File: src/rtl/restoring_divider.sv
// Unsigned 16-bit by 8-bit restoring divider.
// One quotient bit is resolved per clock, MSB first, so every operation takes
// exactly 16 cycles after it is accepted, whatever the operand values.
// Results sit in dedicated output registers that update only at completion.
// Iteration values never appear on the outputs.
module restoring_divider (
    input  logic        clk,
    input  logic        rst_n,
    input  logic        start,
    input  logic [15:0] dividend,
    input  logic [7:0]  divisor,
    output logic        busy,
    output logic        done,
    output logic [15:0] quotient,
    output logic [7:0]  remainder,
    output logic        div_by_zero
);

    typedef enum logic {
        IDLE = 1'b0,
        CALC = 1'b1
    } state_e;

    // Index of the final iteration (counter runs 0..15 while calculating).
    localparam logic [4:0] LAST_ITER = 5'd15;

    // Control and datapath state
    state_e      state_q;
    logic [4:0]  cnt_q;     // iterations already completed
    logic [8:0]  prem_q;    // partial remainder
    logic [15:0] work_q;    // dividend bits still to consume, quotient bits shifted in behind them
    logic [7:0]  dvs_q;     // divisor latched at accept

    // Registered results
    logic        done_q;
    logic [15:0] quot_q;
    logic [7:0]  rem_q;
    logic        dbz_q;

    // Next-iteration values
    logic [8:0]  shifted_d;
    logic        fits_d;
    logic [8:0]  prem_d;
    logic [15:0] work_d;

    // Between iterations the partial remainder is below the divisor, so its
    // top bit is always zero and only the low eight bits shift upward.
    logic        unused_prem_msb;
    assign unused_prem_msb = prem_q[8];

    // One restoring step: shift in the next dividend bit, trial-subtract, keep or restore.
    always_comb begin
        // NOTE: every signal gets a default at the top so no path leaves one unassigned,
        // which would otherwise infer a latch.
        shifted_d = {prem_q[7:0], work_q[15]};
        fits_d    = 1'b0;
        prem_d    = shifted_d;
        if (shifted_d >= {1'b0, dvs_q}) begin
            fits_d = 1'b1;
            prem_d = shifted_d - {1'b0, dvs_q};
        end
        work_d = {work_q[14:0], fits_d};
    end

    // Sequencer: accept in IDLE, iterate 16 times in CALC, publish results and pulse done.
    always_ff @(posedge clk or negedge rst_n) begin
        if (!rst_n) begin
            state_q <= IDLE;
            cnt_q   <= 5'd0;
            prem_q  <= 9'd0;
            work_q  <= 16'd0;
            dvs_q   <= 8'd0;
            done_q  <= 1'b0;
            quot_q  <= 16'd0;
            rem_q   <= 8'd0;
            dbz_q   <= 1'b0;
        end else begin
            // NOTE: non-blocking assignments here, so every register samples the values
            // from before the edge; blocking ones would make the outcome depend on statement order.
            done_q <= 1'b0;
            case (state_q)
                IDLE: begin
                    if (start) begin
                        work_q  <= dividend;
                        dvs_q   <= divisor;
                        cnt_q   <= 5'd0;
                        prem_q  <= 9'd0;
                        state_q <= CALC;
                    end
                end
                CALC: begin
                    prem_q <= prem_d;
                    work_q <= work_d;
                    cnt_q  <= cnt_q + 5'd1;
                    if (cnt_q == LAST_ITER) begin
                        state_q <= IDLE;
                        done_q  <= 1'b1;
                        if (dvs_q == 8'd0) begin
                            // Divide by zero: saturated quotient, zero remainder, flag raised.
                            quot_q <= 16'hFFFF;
                            rem_q  <= 8'h00;
                            dbz_q  <= 1'b1;
                        end else begin
                            quot_q <= work_d;
                            rem_q  <= prem_d[7:0];
                            dbz_q  <= 1'b0;
                        end
                    end
                end
                default: state_q <= IDLE;
            endcase
        end
    end

    assign busy        = (state_q == CALC);
    assign done        = done_q;
    assign quotient    = quot_q;
    assign remainder   = rem_q;
    assign div_by_zero = dbz_q;

endmodule
File: config.mk
export PLATFORM = ihp-sg13g2
export DESIGN_NAME = restoring_divider
export DESIGN_NICKNAME = d
export VERILOG_FILES = /design/src/rtl/restoring_divider.sv
export SDC_FILE = /design/constraint.sdc
export NUM_CORES = 1
export LEC_CHECK = 0
export ABC_CLOCK_PERIOD_IN_PS = 3100
export BUFFER_PORTS_ARGS = -buffer_cell sg13g2_buf_2
export CAP_MARGIN = 20
export CORE_UTILIZATION = 54
export CTS_BUF_LIST = sg13g2_buf_16
export DETAILED_ROUTE_END_ITERATION = 10
export GPL_TIMING_DRIVEN = 1
export MAX_ROUTING_LAYER = Metal4
export PLACE_DENSITY = 0.76
export SLEW_MARGIN = 10
export SYNTH_ARGS = -nofsm -noshare
export SYNTH_HDL_FRONTEND = slang
export SYNTH_SLANG_ARGS = --single-unit
File: constraint.sdc
create_clock -name clk -period 3.1 [get_ports clk]
set_clock_uncertainty 0.2 [all_clocks]
set_input_delay 0.62 -clock clk [delete_from_list [all_inputs] [get_ports clk]]
set_output_delay 0.62 -clock clk [all_outputs]
set_load 0.02 [all_outputs]
==> summary.md, run 1 <==
| Metric | Value |
|---|---|
| Yosys top cell area share | 51.7% |
| Clk Latency, worst-skew pair | 0.21 ns |
| Design Area, Final | 0.00740 mm^2 |
| Slew @ Worst Pin | 0.332 ns |
| Slew HR | 86.7% |
| Share of cells above drive strength 1 | 15.3% |
| Largest net degree at the start of global routing | 17 |
| Most area-consuming cells after synthesis | dfrbpq_1 (52%), o21ai_1 (8.8%), nand2_1 (6.1%), inv_1 (4.0%), nand3_1 (3.3%) |
| Fin. Hold Viols | 0 |
| CTS Hold Bufs | 0 |
| Endpoint arrival time on the critical path | 1.79 ns |
| Area grow syn2layout | 21.9% |
| DRC viols | 0 |
| Total die area | 0.0199 mm^2 |
| R2R setup slack | 1.19 ns |
| Initial Utilization | 56.3% |
| Avg WL per Cell | 23.4 um |
| Total number of vias | 2,962 |
| IO buf count | 53 |
| R2R depth | 9 |
| HP Start | quotient[0] |
| Final Slew Violations | 0 |
| Worst-path clk slew | 0.02 ns |
| Final Cycle Share | 61.5% |
| Root buf cell | buf_16 |
| Die Ht | 141 um |
| Row count | 27 |
| Final setup TNS | 0 ns |
| First-pass GRT wire length | 18,000 um |
| CTS tree | built |
| Most frequent cells in the layout | dfrbpq_1 (64), o21ai_1 (59), buf_2 (53) |
| Vias in the first global route | 2,950 |
| CP Launch Type | flop |
| Cts bufs inserted | 17 |
| Final setup viols | 0 |
| I/O pin cnt | 54 |
| Critical Path RT | 2.99 ns |
| Final ANT Viol Nets | 0 |
| Area of the multi-input gates | 0.00248 mm^2 |
| Cts repair resizes | 0 |
| Storage cell area | 0.00314 mm^2 |
| RR Startpoint | dvs_q[0] |
| Pwr/cell area | 579 mW/mm^2 |
| Max Freq | 524 MHz |
| Most common cell after layout, fill and taps aside | dfrbpq_1 |
| DR vias/cell | 6.21 |
| Clock Sinks | 64 |
| Failing checks | max-fanout violations |
| Post-detail-place hpwl | 8570 um |
| Hold Crit Class | flop to flop |
| Number of H-tree levels | 4 |
| Status | complete, but fails checks |
| CP Capture Type | flop |
| Endpoint, Worst Hold | quotient[0] |
| GR Util All Layers | 11.1% |
| Worst Path Max Fanout | 6 |
| DRT Pass-1 Iters | 4 |
| Peak VDD IR | 5.27 mV |
| Mean Syn Cell Area | 15.6 um^2 |
| Final nets | 506 |
| Grt ovf | 0 |
| Tapcells | 0 |
| Minimum clock period | 1.91 ns |
| Max-cap violations | 0 |
| Initial DRC Count | 166 |
| Routed WL | 11,200 um |
| RSZ-0062 raised after global routing | false |
| Core Region | 0.0108 mm^2 |
| Placer congestion estimate | 0.602 |
| Hold path depth | 2 |
| Initial antenna violation count | 0 |
| Die Width | 141 um |
| Fillers | 528 |
| Dominant synthesized flop cell | dfrbpq_1 |
| Reg2reg end | prem_q[3] |
| Static Leakage | 262 nW |
| CTS max path bufs | 2 |
| #FFs+latches synth | 64 |
| Type of the worst setup path | flop to flop |
| Mapped Area | 0.00607 mm^2 |
| Antenna Cells | 0 |
| Placed cell area | 0.00663 mm^2 |
| Post-synthesis cell count | 389 |
| Synth warnings | 1 |
| Synth Net Count | 416 |
| Pins over their fanout limit | 1 |
| Yosys cell types | 30 |
| Seq/Total Area, Yosys | 51.7% |
| Area leader, netlist | dfrbpq_1 |
| Postcts setup bufs | 0 |
[power breakdown]
| part | total (mW) | switching, mW | internal, mW |
|---|---|---|---|
| Clock | 1.07 | 0.282 | 0.789 |
| Sequential | 1.85 | 0.164 | 1.69 |
| Combinational | 1.36 | 0.811 | 0.552 |
[routing by layer]
| layer | vias to the layer above | part of all wire [%] | track usage [%] | wire (um) |
|---|---|---|---|---|
| Metal1 | 1554 | - | - | - |
| Metal3 | 56 | 45 | 12.8 | 4980 |
| Metal4 | 0 | 1.8 | 0.0468 | 206 |
| Metal5 | - | 0 | - | 0 |
| Metal2 | 1352 | 53 | 19.9 | 5960 |
[flip-flops by register name, indices dropped and copies added (netlist names)]
register / cells
busy: 1
done: 1
cnt_q: 5
quotient: 16
remainder: 8
dvs_q: 8
div_by_zero: 1
work_q: 16
prem_q: 8
[worst max-delay path, stage by stage, from the launching register on]
cell	delay [ns]
dfrbpq_1	0.21
nor2b_1	0.10
o21ai_1	0.17
a21o_2	0.20
a21oi_1	0.10
or4_1	0.28
buf_1	0.14
buf_1	0.13
or4_1	0.20
nand3_1	0.04
[synth_stat cells, types with 2 or more instances]
library cell  count
nand2b_1          8
or4_1            13
nor4_1            3
a21o_1            6
mux2_1            2
xnor2_1           7
buf_1            16
a221oi_1          3
nand4_1           4
or3_1             3
nand2_1          51
a22oi_1          18
nor2b_1           6
a21oi_1          11
a21oi_2           2
buf_4             2
buf_2             2
or2_1             4
o21ai_1          59
dfrbpq_1         64
nor2_1           11
and2_1           14
inv_1            45
buf_8             2
nor3_1            7
nand3_1          22
[final cells by class]
type,count,area share (%)
multi-input cells,258,33.5
repair buffers,93,10.4
flip-flops and latches,64,42.4
clock buffers,17,10.4
inverters,45,3.31
[through the flow]
stage	hold slack [ns]	instances	worst slack (ns)	power (mW)	utilization [%]
final	0.0800	477	1.19	4.29	68.7
after global routing	0.102	477	1.02	4.53	68.7
after CTS	0.0812	477	1.21	4.30	68.7
after detailed placement	0.0750	460	1.22	3.21	61.5
after global placement	0.0740	460	1.30	3.16	61.5
after floorplan	0.0750	389	1.44	2.86	-
[worst max-delay path by stage]
stage                     startpoint      endpoint  slack, ns
final                       dvs_q[0]     prem_q[3]       1.19
after CTS                   dvs_q[0]     prem_q[3]       1.21
after global routing        cnt_q[0]  remainder[5]       1.02
after floorplan                start      dvs_q[5]       1.44
after global placement      dvs_q[0]  remainder[2]       1.30
after detailed placement    dvs_q[0]     prem_q[2]       1.22
[kinds of logic (layout without fill, tap and decap cells)]
family | Yosys count | count (layout) | synth area share, %
multiplexers | 2 | 2 | 0.598
AO/OA/AOI/OAI | 100 | 100 | 16.4
AND/OR/NAND/NOR | 149 | 149 | 22.2
flip-flops | 64 | 64 | 51.7
XOR/XNOR | 7 | 7 | 1.67
buffers and inverters | 67 | 155 | 7.50
No activity file was read; power rests on OpenSTA's default activity.
==> inputs of run 2 (changes only) <==
ABC_CLOCK_PERIOD_IN_PS = 1600   (was 3100)
CORE_UTILIZATION = 52   (was 54)
clock period = 1.6 ns   (was 3.1 ns; I/O delays follow)
==> run 2 against run 1 <==
Net effect: final cell count grew 7.1%; largest power group unchanged; sequential share of layout area shrank 2.0 points; sequential power grew 93%; the flow finishes with violations (max-fanout violations, negative setup slack); largest cell class unchanged; critical path type unchanged; final area grew 5.2%; hold slack lost 0.0087 ns; critical endpoint is now prem_q[2]; worst setup slack lost 1.2 ns; fmax grew 15%.
==> summary.md, run 2 (synthesis gave the netlist of run 1 again) <==
| Metric | Value |
|---|---|
| Status | complete, but fails checks (unchanged) |
| Failing checks | max-fanout violations, negative setup slack (was max-fanout violations) |
| Die Ht | 143 um (was 141 um) |
| Reg2reg end | prem_q[2] (was prem_q[3]) |
| Static Leakage | 284 nW (was 262 nW) |
| Critical Path RT | 1.48 ns (was 2.99 ns) |
| RR Startpoint | prem_q[4] (was dvs_q[0]) |
| Crit-path most repeated cell | or4_1 |
| CP top delay family | simple AND/OR/NAND/NOR gates (unchanged) |
| Root buf cell | buf_16 (unchanged) |
| Final setup TNS | -0.120 ns (was 0 ns) |
| First-pass GRT wire length | 19,300 um (was 18,000 um) |
| GR Util All Layers | 11.6% (was 11.1%) |
| CTS max path bufs | 2 (unchanged) |
| R2R setup slack | -0.05 ns (was 1.19 ns) |
| Initial DRC Count | 232 (was 166) |
| R2R depth | 9 (unchanged) |
| Pwr/cell area | 1140 mW/mm^2 (was 579 mW/mm^2) |
| Area grow syn2layout | 28.3% (was 21.9%) |
| Largest net degree at the start of global routing | 17 (unchanged) |
| Fin. Hold Viols | 0 (unchanged) |
| Tapcells | 0 (unchanged) |
| Final worst setup slack | -0.0545 ns (was 1.19 ns) |
| Post-detail-place hpwl | 9210 um (was 8570 um) |
| Core Region | 0.0114 mm^2 (was 0.0108 mm^2) |
| Clk Latency, worst-skew pair | 0.21 ns (about the same) |
| Endpoint arrival time on the critical path | 1.54 ns (was 1.79 ns) |
| Row count | 28 (was 27) |
| Cts bufs inserted | 17 (unchanged) |
| Most frequent cells in the layout | buf_2 (63), buf_1 (60), o21ai_1 (59), dfrbpq_1 (59), nand2_1 (51) (was dfrbpq_1 (64), o21ai_1 (59), buf_2 (53)) |
| CTS tree | built (unchanged) |
| CP Launch Type | flop (unchanged) |
| Share of cells above drive strength 1 | 20.2% (was 15.3%) |
| Post-Place Setup Slack | -0.0334 ns (was 1.22 ns) |
| Max Freq | 604 MHz (was 524 MHz) |
| Grt ovf | 0 (unchanged) |
| Routed WL | 12,200 um (was 11,200 um) |
| Number of H-tree levels | 4 (unchanged) |
| Avg WL per Cell | 23.8 um (was 23.4 um) |
| CP Capture Type | flop (unchanged) |
| Most common cell after layout, fill and taps aside | buf_2 (was dfrbpq_1) |
| Clock Sinks | 64 (unchanged) |
| Slew HR | 90.2% (was 86.7%) |
| IO buf count | 53 (unchanged) |
| Worst Path Max Fanout | 7 (was 6) |
| Minimum clock period | 1.65 ns (was 1.91 ns) |
| Final ANT Viol Nets | 0 (unchanged) |
| Total die area | 0.0205 mm^2 (was 0.0199 mm^2) |
| Hold Crit Class | primary input to flop (was flop to flop) |
| Initial antenna violation count | 0 (unchanged) |
| Final Cycle Share | 103% (was 61.5%) |
| CP Depth | 9 (unchanged) |
| Slew @ Worst Pin | 0.246 ns (was 0.332 ns) |
| Peak VDD IR | 17.0 mV (was 5.27 mV) |
| Final setup viols | 4 (was 0) |
| Vias in the first global route | 3,122 (was 2,950) |
| Critical path endpoint | prem_q[2] (was prem_q[3]) |
| RSZ-0062 raised after global routing | true (was false) |
| Worst-path clk slew | 0.02 ns (about the same) |
| DRC viols | 0 (unchanged) |
| Final Util | 68.4% (was 68.7%) |
| Final Slew Violations | 0 (unchanged) |
| I/O pin cnt | 54 (unchanged) |
| Pins over their fanout limit | 1 (unchanged) |
| CP max stage delay | 0.28 ns (about the same) |
| Final nets | 540 (was 506) |
| CP Buf/Inv Count | 2 (unchanged) |
| Placer congestion estimate | 0.592 (was 0.602) |
| Total number of vias | 3,151 (was 2,962) |
| Worst-path cell chain | nor2b_1, or3_1, or2_1, a21oi_2, or4_1, buf_8, buf_2, or4_1, nand3_1 (was nor2b_1, o21ai_1, a21o_2, a21oi_1, or4_1, buf_1, buf_1, or4_1, nand3_1) |
| Type of the worst setup path | flop to flop (unchanged) |
| Max-cap violations | 0 (unchanged) |
| Antenna Cells | 0 (unchanged) |
| DRT Pass-1 Iters | 4 (unchanged) |
| Crit-path slowest cell | or4_1 (unchanged) |
| DR vias/cell | 6.17 (was 6.21) |
| Initial Utilization | 53.3% (was 56.3%) |
| Die Width | 143 um (was 141 um) |
| Critical path origin | prem_q[4] (was dvs_q[0]) |
run 2: how the worst min path moves through the flow:
stage                     start          end  slack (ns)  cells after the start
finish               divisor[5]     dvs_q[5]        0.07                      3
global route         divisor[0]     dvs_q[0]        0.06                      3
CTS                  divisor[0]     dvs_q[0]        0.06                      3
detailed placement  quotient[8]  quotient[8]        0.09                      2
global placement    quotient[0]  quotient[0]        0.08                      2
floorplan              cnt_q[3]     cnt_q[3]        0.07                      1
run 2: timing repair:
action / in CTS / in global routing
hold buffers: 0 / 0
setup buffers: 2 / 3
resized for setup: 1 / 23
endpoints found under the hold margin: 0 / 0
pin swaps: 5 / 13
setup endpoints to repair: 5 / 29
run 2: tightest hold or removal path: cells and delay by family:
| kind | cells | cell delay [ns] |
|---|---|---|
| AOI/OAI and AO/OA | 1 | 0.04 |
| buffers and inverters | 1 | 0.06 |
| and+or+nand+nor | 1 | 0.03 |
run 2: per-stage QoR:
stage / hold slack [ns] / power (mW) / cell area, um^2 / std cells
floorplan: 0.0750 / 5.54 / 6070 / 389
global placement: 0.0788 / 6.32 / 6870 / 488
detailed placement: 0.0883 / 6.44 / 6880 / 489
CTS: 0.0569 / 8.59 / 7670 / 508
global route: 0.0587 / 9.30 / 7780 / 511
finish: 0.0713 / 8.84 / 7780 / 511
run 2: where the power goes:
| group | internal (mW) | switching (mW) | total (mW) |
|---|---|---|---|
| sequential | 3.28 | 0.287 | 3.57 |
| clock | 1.53 | 0.569 | 2.10 |
| combinational | 1.40 | 1.77 | 3.17 |
| total | 6.21 | 2.62 | 8.84 |
run 2: cell type report:
cell class	count	area, um^2
Timing Repair Buffer	127	1090
Fill cell	549	3600
Inverter	45	245
Clock buffer	17	771
Sequential cell	64	3140
Multi-Input combinational cell	258	2530
run 2: per-layer routing:
layer / GRT usage, % / wire length [um]
Metal5: - / 0
Metal2: 22.3 / 6350
Metal4: 0.160 / 624
Metal3: 12.2 / 5210
